==> src/rtl/qspi_seq_pkg.sv <==
// rtl/qspi_seq_pkg.sv - shared codes and helpers for the QSPI phase sequencer
package qspi_seq_pkg;

  typedef enum logic [2:0] {
    SEG_INST  = 3'd0,
    SEG_ADDR  = 3'd1,
    SEG_DUMMY = 3'd2,
    SEG_WDATA = 3'd3,
    SEG_RDATA = 3'd4
  } seg_type_e;

  typedef enum logic [1:0] {
    LANE_SINGLE = 2'd0,
    LANE_DUAL   = 2'd1,
    LANE_QUAD   = 2'd2
  } lane_e;

  typedef enum logic [2:0] {
    ST_IDLE, ST_INST, ST_ADDR, ST_DUMMY, ST_DATA, ST_WAIT_DONE, ST_POP, ST_GAP
  } state_e;

  // A phase override, when enabled, replaces the global mode; spi wins over dpi.
  function automatic lane_e resolve_lanes(input logic mode_en, input logic spi, input logic dpi,
                                          input logic cur_spi, input logic cur_dpi);
    lane_e lanes;
    logic  s;
    logic  d;
    s = mode_en ? spi : cur_spi;
    d = mode_en ? dpi : cur_dpi;
    if (s)      lanes = LANE_SINGLE;
    else if (d) lanes = LANE_DUAL;
    else        lanes = LANE_QUAD;
    return lanes;
  endfunction

  // Next present phase after cur; ST_WAIT_DONE means nothing is left to issue.
  function automatic state_e phase_after(input state_e cur, input logic addr_p,
                                         input logic dummy_p, input logic data_p);
    state_e nxt;
    nxt = ST_WAIT_DONE;
    if (cur == ST_INST && addr_p)
      nxt = ST_ADDR;
    else if ((cur == ST_INST || cur == ST_ADDR) && dummy_p)
      nxt = ST_DUMMY;
    else if ((cur == ST_INST || cur == ST_ADDR || cur == ST_DUMMY) && data_p)
      nxt = ST_DATA;
    return nxt;
  endfunction

endpackage

==> src/rtl/qspi_gap_timer.sv <==
// rtl/qspi_gap_timer.sv - chip-select gap down-counter
module qspi_gap_timer #(
  parameter int CS_GAP = 2
) (
  input  logic clock,
  input  logic reset,
  input  logic load,
  output logic expire
);

  logic [3:0] cnt;

  always_ff @(posedge clock) begin
    if (reset)
      cnt <= '0;
    else if (load)
      cnt <= 4'(CS_GAP);
    else if (cnt != 4'd0)
      cnt <= cnt - 4'd1;
  end

  // Fires on the final gap cycle so the FSM leaves GAP after exactly CS_GAP cycles.
  assign expire = (cnt == 4'd1);

endmodule

==> src/rtl/qspi_phase_seq.sv <==
// rtl/qspi_phase_seq.sv - issues INST/ADDR/DUMMY/DATA segments for one buffered request
module qspi_phase_seq
  import qspi_seq_pkg::*;
#(
  parameter int CS_GAP = 2,
  parameter int SZ_W   = 8
) (
  input  logic            clock,
  input  logic            reset,
  input  logic            io_start_signal,
  input  logic            io_addr_valid,
  input  logic            io_dummy_valid,
  input  logic            io_wr_valid,
  input  logic            io_rd_valid,
  input  logic [7:0]      io_inst,
  input  logic [23:0]     io_addr,
  input  logic [SZ_W-1:0] io_inst_size,
  input  logic [SZ_W-1:0] io_inst_burstlen,
  input  logic [SZ_W-1:0] io_addr_size,
  input  logic [SZ_W-1:0] io_addr_burstlen,
  input  logic [SZ_W-1:0] io_dummy_size,
  input  logic [SZ_W-1:0] io_dummy_burstlen,
  input  logic [SZ_W-1:0] io_data_size,
  input  logic [SZ_W-1:0] io_data_burstlen,
  input  logic            io_addr_mode_en,
  input  logic            io_addr_spi_mode,
  input  logic            io_addr_dpi_mode,
  input  logic            io_data_mode_en,
  input  logic            io_data_spi_mode,
  input  logic            io_data_dpi_mode,
  input  logic            io_cur_spi_mode,
  input  logic            io_cur_dpi_mode,
  output logic            io_next_req,
  output logic            io_seg_valid,
  input  logic            io_seg_ready,
  output logic [2:0]      io_seg_type,
  output logic [SZ_W-1:0] io_seg_nibbles,
  output logic [1:0]      io_seg_lanes,
  output logic [23:0]     io_seg_wdata,
  output logic            io_seg_last,
  input  logic            io_seg_done,
  output logic            io_cs_active,
  output logic            io_busy,
  output logic            io_err_pulse
);

  state_e          state;
  logic [SZ_W-1:0] beat_cnt;
  logic            gap_expire;

  logic            r_addr_valid, r_dummy_valid, r_wr, r_rd;
  logic [23:0]     r_addr;
  logic [SZ_W-1:0] r_inst_bl, r_addr_size, r_addr_bl, r_dummy_size, r_dummy_bl, r_data_size, r_data_bl;
  logic            r_addr_mode_en, r_addr_spi, r_addr_dpi, r_data_mode_en, r_data_spi, r_data_dpi;
  logic            r_cur_spi, r_cur_dpi;

  logic            addr_p, dummy_p, data_p, in_addr_p, in_dummy_p, in_data_p;
  logic [SZ_W-1:0] in_inst_bl, cur_bl, beat_inc, tgt_bl, tgt_nib;
  logic            in_inst_last, accept, last_beat, next_beat_last, tgt_last;
  state_e          nxt_phase;
  logic [2:0]      tgt_type;
  logic [1:0]      tgt_lanes;
  logic [23:0]     tgt_wdata;

  qspi_gap_timer #(.CS_GAP(CS_GAP)) u_gap_timer (
    .clock  (clock),
    .reset  (reset),
    .load   (state == ST_POP),
    .expire (gap_expire)
  );

  // The request is copied once; the buffer head is never looked at again until the next IDLE.
  always_ff @(posedge clock) begin
    if (state == ST_IDLE && io_start_signal) begin
      r_addr_valid   <= io_addr_valid;
      r_dummy_valid  <= io_dummy_valid;
      r_wr           <= io_wr_valid;
      r_rd           <= io_rd_valid;
      r_addr         <= io_addr;
      r_inst_bl      <= in_inst_bl;
      r_addr_size    <= io_addr_size;
      r_addr_bl      <= io_addr_burstlen;
      r_dummy_size   <= io_dummy_size;
      r_dummy_bl     <= io_dummy_burstlen;
      r_data_size    <= io_data_size;
      r_data_bl      <= io_data_burstlen;
      r_addr_mode_en <= io_addr_mode_en;
      r_addr_spi     <= io_addr_spi_mode;
      r_addr_dpi     <= io_addr_dpi_mode;
      r_data_mode_en <= io_data_mode_en;
      r_data_spi     <= io_data_spi_mode;
      r_data_dpi     <= io_data_dpi_mode;
      r_cur_spi      <= io_cur_spi_mode;
      r_cur_dpi      <= io_cur_dpi_mode;
    end
  end

  always_comb begin
    in_addr_p    = io_addr_valid && (io_addr_burstlen != '0);
    in_dummy_p   = io_dummy_valid && (io_dummy_burstlen != '0);
    in_data_p    = (io_wr_valid || io_rd_valid) && (io_data_burstlen != '0);
    in_inst_bl   = (io_inst_burstlen == '0) ? SZ_W'(1) : io_inst_burstlen;
    in_inst_last = (in_inst_bl == SZ_W'(1)) &&
                   (phase_after(ST_INST, in_addr_p, in_dummy_p, in_data_p) == ST_WAIT_DONE);

    addr_p  = r_addr_valid && (r_addr_bl != '0);
    dummy_p = r_dummy_valid && (r_dummy_bl != '0);
    data_p  = (r_wr || r_rd) && (r_data_bl != '0);

    case (state)
      ST_INST:  cur_bl = r_inst_bl;
      ST_ADDR:  cur_bl = r_addr_bl;
      ST_DUMMY: cur_bl = r_dummy_bl;
      ST_DATA:  cur_bl = r_data_bl;
      default:  cur_bl = SZ_W'(1);
    endcase
    accept         = io_seg_valid && io_seg_ready;
    beat_inc       = beat_cnt + SZ_W'(1);
    last_beat      = (beat_inc == cur_bl);
    nxt_phase      = phase_after(state, addr_p, dummy_p, data_p);
    next_beat_last = (beat_inc + SZ_W'(1) == cur_bl) && (nxt_phase == ST_WAIT_DONE);

    tgt_type  = 3'd0;
    tgt_nib   = '0;
    tgt_lanes = 2'd0;
    tgt_wdata = 24'd0;
    tgt_bl    = '0;
    case (nxt_phase)
      ST_ADDR: begin
        tgt_type  = SEG_ADDR;
        tgt_nib   = r_addr_size;
        tgt_lanes = resolve_lanes(r_addr_mode_en, r_addr_spi, r_addr_dpi, r_cur_spi, r_cur_dpi);
        tgt_wdata = r_addr;
        tgt_bl    = r_addr_bl;
      end
      ST_DUMMY: begin
        tgt_type  = SEG_DUMMY;
        tgt_nib   = r_dummy_size;
        tgt_lanes = resolve_lanes(1'b0, 1'b0, 1'b0, r_cur_spi, r_cur_dpi);
        tgt_bl    = r_dummy_bl;
      end
      ST_DATA: begin
        tgt_type  = r_wr ? SEG_WDATA : SEG_RDATA;
        tgt_nib   = r_data_size;
        tgt_lanes = resolve_lanes(r_data_mode_en, r_data_spi, r_data_dpi, r_cur_spi, r_cur_dpi);
        tgt_bl    = r_data_bl;
      end
      default: ;
    endcase
    tgt_last = (tgt_bl == SZ_W'(1)) &&
               (phase_after(nxt_phase, addr_p, dummy_p, data_p) == ST_WAIT_DONE);
  end

  always_ff @(posedge clock) begin
    if (reset) begin
      state          <= ST_IDLE;
      beat_cnt       <= '0;
      io_next_req    <= 1'b0;
      io_seg_valid   <= 1'b0;
      io_seg_type    <= 3'd0;
      io_seg_nibbles <= '0;
      io_seg_lanes   <= 2'd0;
      io_seg_wdata   <= 24'd0;
      io_seg_last    <= 1'b0;
      io_cs_active   <= 1'b0;
      io_busy        <= 1'b0;
      io_err_pulse   <= 1'b0;
    end else begin
      io_next_req  <= 1'b0;
      io_err_pulse <= 1'b0;
      case (state)
        ST_IDLE: if (io_start_signal) begin
          state          <= ST_INST;
          beat_cnt       <= '0;
          io_seg_valid   <= 1'b1;
          io_seg_type    <= SEG_INST;
          io_seg_nibbles <= io_inst_size;
          io_seg_lanes   <= resolve_lanes(1'b0, 1'b0, 1'b0, io_cur_spi_mode, io_cur_dpi_mode);
          io_seg_wdata   <= {io_inst, 16'h0000};
          io_seg_last    <= in_inst_last;
          io_cs_active   <= 1'b1;
          io_busy        <= 1'b1;
          io_err_pulse   <= io_wr_valid && io_rd_valid;
        end
        ST_INST, ST_ADDR, ST_DUMMY, ST_DATA: if (accept) begin
          if (!last_beat) begin
            beat_cnt    <= beat_inc;
            io_seg_last <= next_beat_last;
          end else begin
            beat_cnt       <= '0;
            io_seg_type    <= tgt_type;
            io_seg_nibbles <= tgt_nib;
            io_seg_lanes   <= tgt_lanes;
            io_seg_wdata   <= tgt_wdata;
            io_seg_last    <= tgt_last;
            if (nxt_phase != ST_WAIT_DONE) begin
              state <= nxt_phase;
            end else begin
              io_seg_valid <= 1'b0;
              state        <= io_seg_done ? ST_POP : ST_WAIT_DONE;
              io_next_req  <= io_seg_done;
            end
          end
        end
        ST_WAIT_DONE: if (io_seg_done) begin
          state       <= ST_POP;
          io_next_req <= 1'b1;
        end
        ST_POP: begin
          state        <= ST_GAP;
          io_cs_active <= 1'b0;
        end
        ST_GAP: if (gap_expire) begin
          state   <= ST_IDLE;
          io_busy <= 1'b0;
        end
        default: state <= ST_IDLE;
      endcase
    end
  end

endmodule

==> config.mk <==
export PLATFORM = asap7
export DESIGN_NAME = qspi_phase_seq
export DESIGN_NICKNAME = d
export VERILOG_FILES = /design/src/rtl/qspi_seq_pkg.sv /design/src/rtl/qspi_gap_timer.sv /design/src/rtl/qspi_phase_seq.sv
export SDC_FILE = /design/constraint.sdc
export NUM_CORES = 1
export LEC_CHECK = 0
export BUFFER_PORTS_ARGS = -buffer_cell BUFx4_ASAP7_75t_R
export CORE_ASPECT_RATIO = 0.5
export CORE_MARGIN = 1.5
export CORE_UTILIZATION = 40
export CORNER = BC
export CTS_CLUSTER_SIZE = 30
export DETAILED_ROUTE_END_ITERATION = 10
export PLACE_DENSITY = 0.62
export SETUP_SLACK_MARGIN = 30.0
export SLEW_MARGIN = 10
export SYNTH_ARGS = -nofsm -noshare
export SYNTH_HDL_FRONTEND = slang
export SYNTH_SLANG_ARGS = --single-unit
==> constraint.sdc <==
# times in ps, capacitances in fF
create_clock -name clock -period 370 [get_ports clock]
set_clock_uncertainty 15 [all_clocks]
set_input_delay 37 -clock clock [delete_from_list [all_inputs] [get_ports clock]]
set_output_delay 37 -clock clock [all_outputs]
set_load 1 [all_outputs]
; ---- Word level (Yosys, flattened, before mapping)
; Cells that the tools add are included.
; Widths: inputs -> output; s select.
[word_totals]
wordCells = 187
n_memories = 0
latchBits = 0
ff_bits = 150
ramBits = 0
rom_bits = 0
[classes]
n_addsub = 3
shifts = 0
n_lt_le_gt_ge = 0
reduce_logical = 46
mux = 76
bitwise = 2
multipliers = 0
n_div = 0
eq_ne = 26
[ops]
columns = op, n
row1 = $mux 24, 4
row2 = $mux 8, 7
row3 = $mux 3, 16
row4 = $pmux 24 s2, 1
row5 = $pmux 8 s3, 2
row6 = $reduce_bool 8->1, 6
row7 = $pmux 8 s2, 2
row8 = $pmux 8 s4, 1
row9 = $mux 2, 14
row10 = $eq 3x3->1 const B, 8
row11 = $mux 1, 19
row12 = $logic_and 1x1->1, 18
row13 = $add 8x1->8 const B, 2
row14 = $eq 8x1->1 const B, 2
row15 = $eq 8x8->1, 2
row16 = $pmux 3 s5, 1
row17 = $eq 3x2->1 const B, 4
row18 = $ne 2x2->1 const B, 6
row19 = $pmux 1 s2, 5
row20 = $reduce_and 5->1, 2
row21 = $pmux 3 s3, 1
row22 = $logic_not 8->1, 1
row23 = $reduce_bool 2->1, 4
row24 = $eq 3x1->1 const B, 2
row25 = 16 further kinds, 23

; ---- Depth between registers and ports, before layout
; Gate-level depths: netlist of run 1.
[depth]
word_depth = 19
mapped_depth = 13
depth_no_buf = 8

; ---- Hierarchy
; A second synthesis of run 1 with hierarchy kept.
[unflattened]
hier_cells = 822
hier_area_um2 = 106.113
[by_module_without_submodules]
columns = mod, cells_per_inst, instances, area_each_um2, seq_area_each_um2
row1 = qspi_phase_seq, 799, 1, 103.168, 42.574
row2 = qspi_gap_timer, 23, 1, 2.945, 1.166

; ---- Least setup slack after synthesis of run 1
; Ideal clock, no wire load.
[synth_timing]
path_kind = register to register
from = reg beat_cnt[1]
to = reg io_seg_type[2]
path_buffers = 3
slack_ps = 38.2
setup_ps = 15.1
required_time_ps = 339.9
synth_period_minus_slack_ps = 331.8
t_arrival_ps = 301.6
path_stages_with_launch = 12
path_cell_list = DFFHQNx1 BUFx4f OR4x1 OR3x1 OR2x2 XOR2x2 XOR2x2 OR5x1 BUFx3 OAI21x1 BUFx3 AO21x1
[synth_via]
elab_chain_len = 4
[synth_rtl]
columns = item, line
row1 = "start, declared", qspi_phase_seq.sv:48  ; logic [SZ_W-1:0] beat_cnt;
row2 = "start signal, assigned", qspi_phase_seq.sv:187  ; beat_cnt <= beat_inc;
row3 = $add 8x1->8, qspi_phase_seq.sv:118  ; beat_inc = beat_cnt + SZ_W'(1);
row4 = $eq 8x8->1, qspi_phase_seq.sv:119  ; last_beat = (beat_inc == cur_bl);
row5 = $ne 2x2->1 (no line), n/a
row6 = $reduce_and 4->1 (no line), n/a
row7 = "end signal, assigned", qspi_phase_seq.sv:191  ; io_seg_type <= tgt_type;
row8 = "end, declared", qspi_phase_seq.sv:36  ; output logic [2:0] io_seg_type,
; Every way passes these cells.
; A chain may end at the register's enable or synchronous reset.

; ---- Final worst setup path of run 1
[layout_timing]
from = reg state[0]
to = reg io_seg_wdata[22]
[layout_via]
elab_chain_len = 12
word_cells_on_any_way = 26
cone_classes = eq/ne: 9 / mux: 8 / reduce/logical: 9
[layout_rtl]
columns = item, line
row1 = "start, declared", qspi_phase_seq.sv:47  ; state_e state;
row2 = "start signal, assigned", qspi_phase_seq.sv:197  ; state <= nxt_phase;
row3 = "start signal, assigned", qspi_phase_seq.sv:200  ; state <= io_seg_done ? ST_POP : ST_WAIT_DONE;
row4 = $eq 3x1->1 or $eq 3x2->1 (tied branches), n/a
row5 = $logic_or 1x1->1, "qspi_seq_pkg.sv:43, qspi_seq_pkg.sv:45"
row6 = $logic_or 1x1->1, qspi_seq_pkg.sv:45  ; else if ((cur == ST_INST || cur == ST_ADDR || cur == ST_DUMMY) && data_p)
row7 = $logic_and 1x1->1, qspi_seq_pkg.sv:45
row8 = $mux 1, qspi_seq_pkg.sv:45
row9 = $mux 3, qspi_seq_pkg.sv:43  ; else if ((cur == ST_INST || cur == ST_ADDR) && dummy_p)
row10 = $mux 3, qspi_seq_pkg.sv:41  ; if (cur == ST_INST && addr_p)
row11 = $eq 3x2->1, qspi_phase_seq.sv:128  ; case (nxt_phase)
row12 = $mux 24, qspi_phase_seq.sv:128
row13 = $mux 24, qspi_phase_seq.sv:186  ; if (!last_beat) begin
row14 = $mux 24, qspi_phase_seq.sv:185  ; ST_INST, ST_ADDR, ST_DUMMY, ST_DATA: if (accept) begin
row15 = $pmux 24 s2, qspi_phase_seq.sv:171  ; case (state)
row16 = "end signal, assigned", qspi_phase_seq.sv:179  ; io_seg_wdata <= {io_inst, 16'h0000};
row17 = "end signal, assigned", qspi_phase_seq.sv:194  ; io_seg_wdata <= tgt_wdata;
row18 = "end, declared", qspi_phase_seq.sv:39  ; output logic [23:0] io_seg_wdata,
; Several ways; a longest one is shown, not always the timed one. The select of a mux whose other input is x is not followed.

==> results of run 1 <==
==> stage by stage <==
| step | total power, mW | cell area [um2] | util (%) | cells |
|---|---|---|---|---|
| 4_1_cts | 3.99 | 150 | 54.8 | 1312 |
| 5_1_grt | 4.14 | 152 | 55.7 | 1344 |
| 2_1_floorplan | 2.76 | 111 | - | 884 |
| 3_3_place_gp | 3.04 | 127 | 46.5 | 1082 |
| 6_report | 4.01 | 152 | 55.7 | 1344 |
| 3_5_place_dp | 3.05 | 127 | 46.5 | 1082 |
==> critical path, cell delays in order, from the launching register on <==
cell and delay, ps:
DFFHQNx1 43, BUFx4f 24, NAND2x1 18, OR3x1 23, OA211x2 30, XOR2x2 25, AO21x1 25, AO21x1 24
BUFx3 25, OA211x2 33, AOI211x1 11
==> worst max-delay path by stage <==
stage	start	to	slack, ps	cells after the start
after floorplan	beat_cnt[1]$_SDFFE_PP0P_	io_seg_type[2]$_SDFFE_PP0P_	38	11
after global placement	beat_cnt[3]$_SDFFE_PP0P_	beat_cnt[0]$_SDFFE_PP0P_	41	9
after detailed placement	beat_cnt[3]$_SDFFE_PP0P_	beat_cnt[0]$_SDFFE_PP0P_	38	9
after CTS	beat_cnt[3]$_SDFFE_PP0P_	beat_cnt[0]$_SDFFE_PP0P_	36	9
after global routing	state[0]$_SDFFE_PP0P_	io_seg_wdata[22]$_SDFFE_PP0P_	32	10
final	state[0]$_SDFFE_PP0P_	io_seg_wdata[22]$_SDFFE_PP0P_	38	10
==> report_power, final <==
group / internal, mW / switching (mW)
clock: 0.595 / 0.289
sequential: 1.09 / 0.199
combinational: 0.924 / 0.921
total: 2.60 / 1.41
==> area by class of cell <==
type | instances | area share [%]
timing repair buffer | 411 | 23.2
clock inverter | 5 | 0.316
clock buffer | 27 | 4.98
tap | 86 | 1.65
inverter | 93 | 2.69
multi-input combinational | 572 | 38.4
sequential | 150 | 28.7
==> kinds of logic (layout without fill, tap and decap cells) <==
kind of cell              count (synthesis)  in the layout  share of synthesized area, %
xor gates and xnor gates                 18             18                          2.59
AOI/OAI and AO/OA                       268            268                          26.4
buffers and inverters                   162            536                          8.38
and+or+nand+nor                         286            286                          23.3
DFF                                     150            150                          39.2
==> sequential cells by signal, indices dropped and copies added (netlist names), 8 cells and up <==
name and cells:
io_seg_nibbles 8, r_data_bl 8, r_inst_bl 8, io_seg_wdata 24
r_addr 24, r_addr_size 8, r_addr_bl 8, r_dummy_size 8
r_dummy_bl 8, beat_cnt 8, r_data_size 8
==> metal layers <==
metal	share of wire (%)	global-route usage, %	up-vias
M1	-	-	3762
M2	38	18.9	4989
M3	49	18.3	509
M4	7.0	2.41	164
M5	6.5	3.43	2
M6	0.035	0	0
M7	0	0	-
==> cell usage after synthesis, drive strengths merged, types with 8 or more instances <==
cell type and instances:
DFFHQN 150, AO21 125, NOR2 107, INV 93
BUF 69, OA211 59, NAND2 42, OR3 42
AND3 29, AOI211 23, OA21 21, AND2 15
AOI21 15, OR4 13, AND4 12, OR2 12
XNOR2 10, OA22 8, XOR2 8
==> timing repair <==
action                                  in CTS  in global routing
hold buffers                               198                 31
gates resized for setup                      0                  5
setup buffers                                0                  1
endpoints found under the setup margin       0                 29
endpoints found under the hold margin      104                 29
==> results.cfg, run 1 <==
[timing]
worst_slack_ps = 38.4
fmax_ghz = 3.02
setup_violations = 0
hold_ws_ps = 0.686
period_share_pct = 89.6
setup_tns_ps = 0
drv_slew = 0
period_needed_ps = 332
rsz0062_at_grt = false
tightest_slew_ps = 140
final-hold-violation-count = 0
slew-limit-headroom_pct = 56.3

[pwr]
worst_ir_drop_vdd_mv = 9.25
powerDensity_mw_per_mm2 = 26400
leakage_nw = 95.9

[route]
via_per_inst = 7.01
wl_um = 2870
ant_nets = 0
post_drt_wl_per_cell_um = 2.14
drtIter0Drc = 198
drtPass1Iterations = 4
wl_m3_um = 1400
wl_m2_um = 1080
drc = 0
dr_total_vias = 9426
wl_m4_um = 201

[floorplan]
initial_utilization_pct = 40.8
dieWidth_um = 26.6
io_pins = 156
die-area_um2 = 394
core-area_um2 = 273
rows = 43
die_y_um = 14.8

[global_routing]
grt_pass1_wl_um = 4450
grt_max_degree = 54
grtUsageTotal_pct = 8.85
grt_pass1_vias = 9002
grt.overflow.total = 0

[placed_design]
dp_hpwl_um = 2000
dp_slack_ps = 38.0
portBuffers = 155
routabilityCongestion = 0.569

[synth]
synth.largest_area_cell = DFFHQNx1
postSynthAreaPerCell_um2 = 0.126
synth_ff_type = DFFHQNx1
synth_top_area_share_pct = 39.2
ys_warn_count = 1
synth-async-reset-ratio_pct = 0
postSynthCellCount = 884
yosysUniqueCellTypes = 35
ys_ff_latch = 150
synth_fp_nets = 997
yosysSeqAreaShare_pct = 39.2
syn_area_um2 = 111
yosys-top-cells-area = DFFHQNx1 (39%), AO21x1 (9.8%), NOR2x1 (8.4%)

[hold_path]
hp-start = io_inst_burstlen[0]
hold_path_class = in2reg
holdPathStages = 5
hold_path_end = r_inst_bl[0]$_DFFE_PP_

[finish]
final_common_cell = BUFx2
drive_above_1_share_pct = 46.4
multiInputGateArea_um2 = 58.5
final_cell_mix = BUFx2 (229), BUFx4 (155), DFFHQNx1 (150), AO21x1 (125), NOR2x1 (107)
nNetsFinal = 1358
fillCellCount = 1356
area_growth_syn_to_layout_pct = 36.5
regArea_um2 = 43.7
antennaDiodeCount = 0

[worst_setup_path]
end_kind = register
r2r_setup_slack_ps = 38
crit_fanout = 23
r2r_cells = 10
setup.worst_path.start_class = register
rr_endpoint = io_seg_wdata[22]$_SDFFE_PP0P_
worstPathRequired_ps = 399
arrival_ps = 360
crit_type = reg2reg
r2r-start = state[0]$_SDFFE_PP0P_

[cts]
cts_buffer_depth = 2
insertion_delay_ps = 66
cts_tree = built
cts_root_buffer = BUFx8
cts_buffers = 17
cts.sinks = 150
htreeDepth = 4
clk_pin_slew_worst_paths_ps = 10

[flow_run]
cap_violations = 0

[status]
outcome = finished clean
(Power assumes the default switching activity.)
==> inputs of run 2 (changes only) <==
- REMOVE_ABC_BUFFERS: not set -> 1
==> results.cfg, run 2 (synthesis results as in run 1) <==
[global_routing]
grtUsageTotal_pct = 8.34
grt.overflow.total = 0
grt_max_degree = 59
grt_pass1_wl_um = 4220
grt_pass1_vias = 8894

[cts]
cts_root_buffer = BUFx8
cts_setup_buffers = 0
insertion_delay_ps = 60
cts_buffer_depth = 2
clk_pin_slew_worst_paths_ps = 10
cts_tree = built
cts_buffers = 17
htreeDepth = 4
cts.sinks = 150

[route]
dr_total_vias = 9285
drc = 0
drtPass1Iterations = 4
ant_nets = 0
post_drt_wl_per_cell_um = 2.07
drtIter0Drc = 184
via_per_inst = 7.01
wl_um = 2740

[pwr]
worst_ir_drop_vdd_mv = 9.77
swShare_pct = 35.3
clkPwrFrac_pct = 20.9
power_mw = 3.90
power_frac_comb_pct = 46.2
power.internal_mw = 2.52
p_switching_mw = 1.38
powerDensity_mw_per_mm2 = 26000
leakage_nw = 94.1
pwr-share-seq_pct = 32.9

[finish]
drive_above_1_share_pct = 45.5
area_growth_syn_to_layout_pct = 34.6
final_common_cell = BUFx2
reg_top3 = io_seg_wdata: 24 flops, r_addr: 24 flops
final_cell_mix = BUFx2 (215), BUFx4 (155), DFFHQNx1 (149), AO21x1 (125), NOR2x1 (107)
nNetsFinal = 1339
antennaDiodeCount = 0

[worst_setup_path]
slowest_stage = DFFHQNx2
worstPathRequired_ps = 399
crit_type = reg2reg
arrival_ps = 359
path_cells = OR4x1 -> OR3x1 -> OR2x2 -> XOR2x2 -> XOR2x2 -> OR5x1 -> BUFx4f -> OR5x1 -> AOI21x1
slowest_delay_ps = 50
setup.worst_path.start_class = register
end_kind = register
crit_fanout = 19

[timing]
final-hold-violation-count = 0
period_needed_ps = 330
rsz0062_at_grt = true
drv_slew = 0
period_share_pct = 89.2
slew-limit-headroom_pct = 49.3
setup_tns_ps = 0
fmax_ghz = 3.03
tightest_slew_ps = 162
setup_violations = 0

[status]
outcome = finished clean

[floorplan]
initial_utilization_pct = 40.8
dieWidth_um = 26.6
die_y_um = 14.8
rows = 43
io_pins = 156
die-area_um2 = 394
core-area_um2 = 273

[placed_design]
routabilityCongestion = 0.563
dp_hpwl_um = 1920
portBuffers = 155

[flow_run]
cap_violations = 0

[hold_path]
hold_path_class = in2reg
run 2: cell count changes in the layout (fill, tap and decap cells not counted), sizes merged:
cell  previous run  this run
BUF            438       420
INV             98        96
run 2: path summary, 6_finish.rpt:
kind         cells past startpoint  slack, ps                      from                            end
min reg2reg                      1         23    r_inst_bl[0]$_DFFE_PP_         r_inst_bl[0]$_DFFE_PP_
min                              4          1                io_inst[6]  io_seg_wdata[22]$_SDFFE_PP0P_
max                              9         40  beat_cnt[2]$_SDFFE_PP0P_          state[2]$_SDFFE_PP0P_
max reg2reg                      9         40  beat_cnt[2]$_SDFFE_PP0P_          state[2]$_SDFFE_PP0P_
run 2: layout make-up:
type	count	area, um2
multi-input cells	572	58.5
fillers	1392	123
flip-flops and latches	150	43.8
inverters	93	4.07
clock buffers	28	7.10
clock inverters	3	0.277
well taps	86	2.51
repair buffers	392	33.8
run 2: critical path: cells and delay by family, from the launching register on:
family | cells | cell delay (ps)
buffers and inverters | 1 | 28
AOI/OAI and AO/OA | 1 | 9
and+or+nand+nor | 5 | 161
xor gates and xnor gates | 2 | 49
DFF | 1 | 50
run 2: metrics by stage:
stage | instances | instance area, um2 | setup WS, ps | hold slack, ps | utilization, %
after global placement | 1079 | 127 | 35.5 | 22.4 | 46.4
after CTS | 1300 | 148 | 30.1 | 1.17 | 54.2
after detailed placement | 1079 | 127 | 32.8 | 22.1 | 46.4
after floorplan | 815 | 106 | -121 | 16.7 | -
final | 1324 | 150 | 39.9 | 1.36 | 54.9
after global routing | 1324 | 150 | 32.0 | 0.593 | 54.9
run 2: routing by layer:
metal,vias to the layer above,wire length [um],global-route usage [%],part of all wire (%)
M5,0,186,3.56,6.8
M2,4966,1030,17.4,38
M6,0,0,0,0
M1,3723,-,-,-
M3,437,1370,17.6,50
M4,159,156,2.02,5.7
M7,-,0,0,0
run 2: power by group through the flow:
stage	clock, mW	combinational (mW)	sequential, mW
after floorplan	0	1.38	1.29
after global placement	0	1.72	1.30
after detailed placement	0	1.73	1.30
after CTS	0.823	1.78	1.29
after global routing	0.845	1.88	1.30
final	0.815	1.80	1.28
run 2: timing repair:
action	4_1_cts	5_1_grt
hold endpoints to repair	112	24
pin swaps	0	2
setup endpoints to repair	1	26
hold buffers	190	24
resized for setup	1	7
==> inputs of run 3 (changes only) <==
- BUFFER_PORTS_ARGS: -buffer_cell BUFx4_ASAP7_75t_R -> not set
- DONT_BUFFER_PORTS: not set -> 1
- PLACE_DENSITY: 0.62 -> 0.57
- TNS_END_PERCENT: not set -> 5
==> results.cfg, run 3 (synthesis results as in run 1) <==
[status]
outcome = finished clean

[pwr]
powerDensity_mw_per_mm2 = 27800
leakage_nw = 89.7
worst_ir_drop_vdd_mv = 10.3

[route]
drtPass1Iterations = 4
drtIter0Drc = 218
drc = 0
post_drt_wl_per_cell_um = 2.22
dr_total_vias = 9567
ant_nets = 0
wl_um = 2990
via_per_inst = 7.11

[finish]
nNetsFinal = 1360
area_growth_syn_to_layout_pct = 32.1
drive_above_1_share_pct = 46.4
final_core_util_pct = 53.9
final_cell_count_no_fill = 1345
reg_top3 = io_seg_wdata: 24 flops, r_addr: 24 flops
antennaDiodeCount = 0
final_area_um2 = 147
final_common_cell = BUFx2
final_cell_mix = BUFx2 (392), DFFHQNx1 (149), AO21x1 (125), NOR2x1 (107), INVx1 (93)

[worst_setup_path]
crit_fanout = 37
end_kind = register
arrival_ps = 360
rr_endpoint = io_seg_nibbles[0]$_SDFFE_PP0P_
crit_type = reg2reg
r2r_setup_slack_ps = 38
setup.worst_path.start_class = register
worstPathRequired_ps = 397
r2r-start = state[1]$_SDFFE_PP0P_
r2r_cells = 10

[hold_path]
holdPathStages = 4
hp-start = io_data_size[1]
hold_path_end = r_data_size[1]$_DFFE_PP_
hold_path_class = in2reg

[cts]
cts_buffers = 17
insertion_delay_ps = 60
cts_buffer_depth = 2
htreeDepth = 4
cts_setup_buffers = 0
cts_root_buffer = BUFx8
cts_tree = built
clk_pin_slew_worst_paths_ps = 10
cts.sinks = 150

[global_routing]
grt_max_degree = 54
grt_pass1_vias = 8092
grt_pass1_wl_um = 4130
grt.overflow.total = 0
grtUsageTotal_pct = 8.36

[floorplan]
dieWidth_um = 26.6
core-area_um2 = 273
die-area_um2 = 394
rows = 43
die_y_um = 14.8
io_pins = 156
initial_utilization_pct = 40.8

[placed_design]
dpl_cell_area_um2 = 111
routabilityCongestion = 0.549
dp.cells = 925
portBuffers = 0
dp_hpwl_um = 1830

[timing]
slew-limit-headroom_pct = 42.0
rsz0062_at_grt = true
setup_tns_ps = 0
fmax_ghz = 3.01
final-hold-violation-count = 0
period_needed_ps = 332
drv_slew = 0
period_share_pct = 89.8
setup_violations = 0
tightest_slew_ps = 186

[flow_run]
cap_violations = 0
run 3: cell types whose count changed in the layout (fill, tap and decap cells not counted), sizes merged:
cell / before / now
BUF: 420 / 442
INV: 96 / 95
run 3: critical path: stages (launching register included):
cell	delay, ps
DFFHQNx1	41
BUFx4f	28
NAND2x2	16
OR3x1	22
OA211x2	28
XOR2x2	24
AO21x1	25
AO21x1	23
BUFx4	33
OA211x2	35
AOI211x1	11
run 3: layer usage:
layer	wire [um]	part of all wire [%]	global-route usage [%]	up-vias
M1	-	-	-	3765
M2	1110	37	18.4	5115
M3	1460	49	16.5	544
M4	248	8.3	2.66	143
M5	169	5.7	3.18	0
M6	0	0	0	0
M7	0	0	0	-
run 3: cell type report:
class / instances / area, um2
clock buffers: 29 / 7.45
clock inverters: 2 / 0.219
fillers: 1324 / 126
inverters: 93 / 4.07
multi-input cells: 572 / 58.5
flip-flops and latches: 150 / 43.8
well taps: 86 / 2.51
repair buffers: 413 / 30.7
run 3: worst max path at each step:
stage / from / end
after detailed placement: state[1]$_SDFFE_PP0P_ / io_seg_wdata[10]$_SDFFE_PP0P_
final: state[1]$_SDFFE_PP0P_ / io_seg_nibbles[0]$_SDFFE_PP0P_
after floorplan: state[2]$_SDFFE_PP0P_ / io_seg_lanes[0]$_SDFFE_PP0P_
after CTS: state[1]$_SDFFE_PP0P_ / io_seg_nibbles[4]$_SDFFE_PP0P_
after global placement: beat_cnt[2]$_SDFFE_PP0P_ / beat_cnt[0]$_SDFFE_PP0P_
after global routing: state[1]$_SDFFE_PP0P_ / io_seg_nibbles[1]$_SDFFE_PP0P_
run 3: repair_timing:
item / CTS / global route
hold endpoints to repair: 137 / 100
endpoints found under the setup margin: 0 / 33
resized for setup: 0 / 5
hold buffers: 193 / 196
run 3: stage by stage:
step	setup slack (ps)	total power [mW]	hold WS [ps]
CTS	35.2	3.98	-30.4
floorplan	-121	2.67	16.7
global route	28.6	4.21	-0.295
finish	37.8	4.09	1.97
detailed placement	40.2	2.89	22.0
global placement	43.3	2.88	21.9
run 3: power breakdown:
group | total, mW | internal [mW] | switching, mW
Sequential | 1.28 | 1.09 | 0.196
Combinational | 1.95 | 0.986 | 0.967
Clock | 0.852 | 0.567 | 0.285
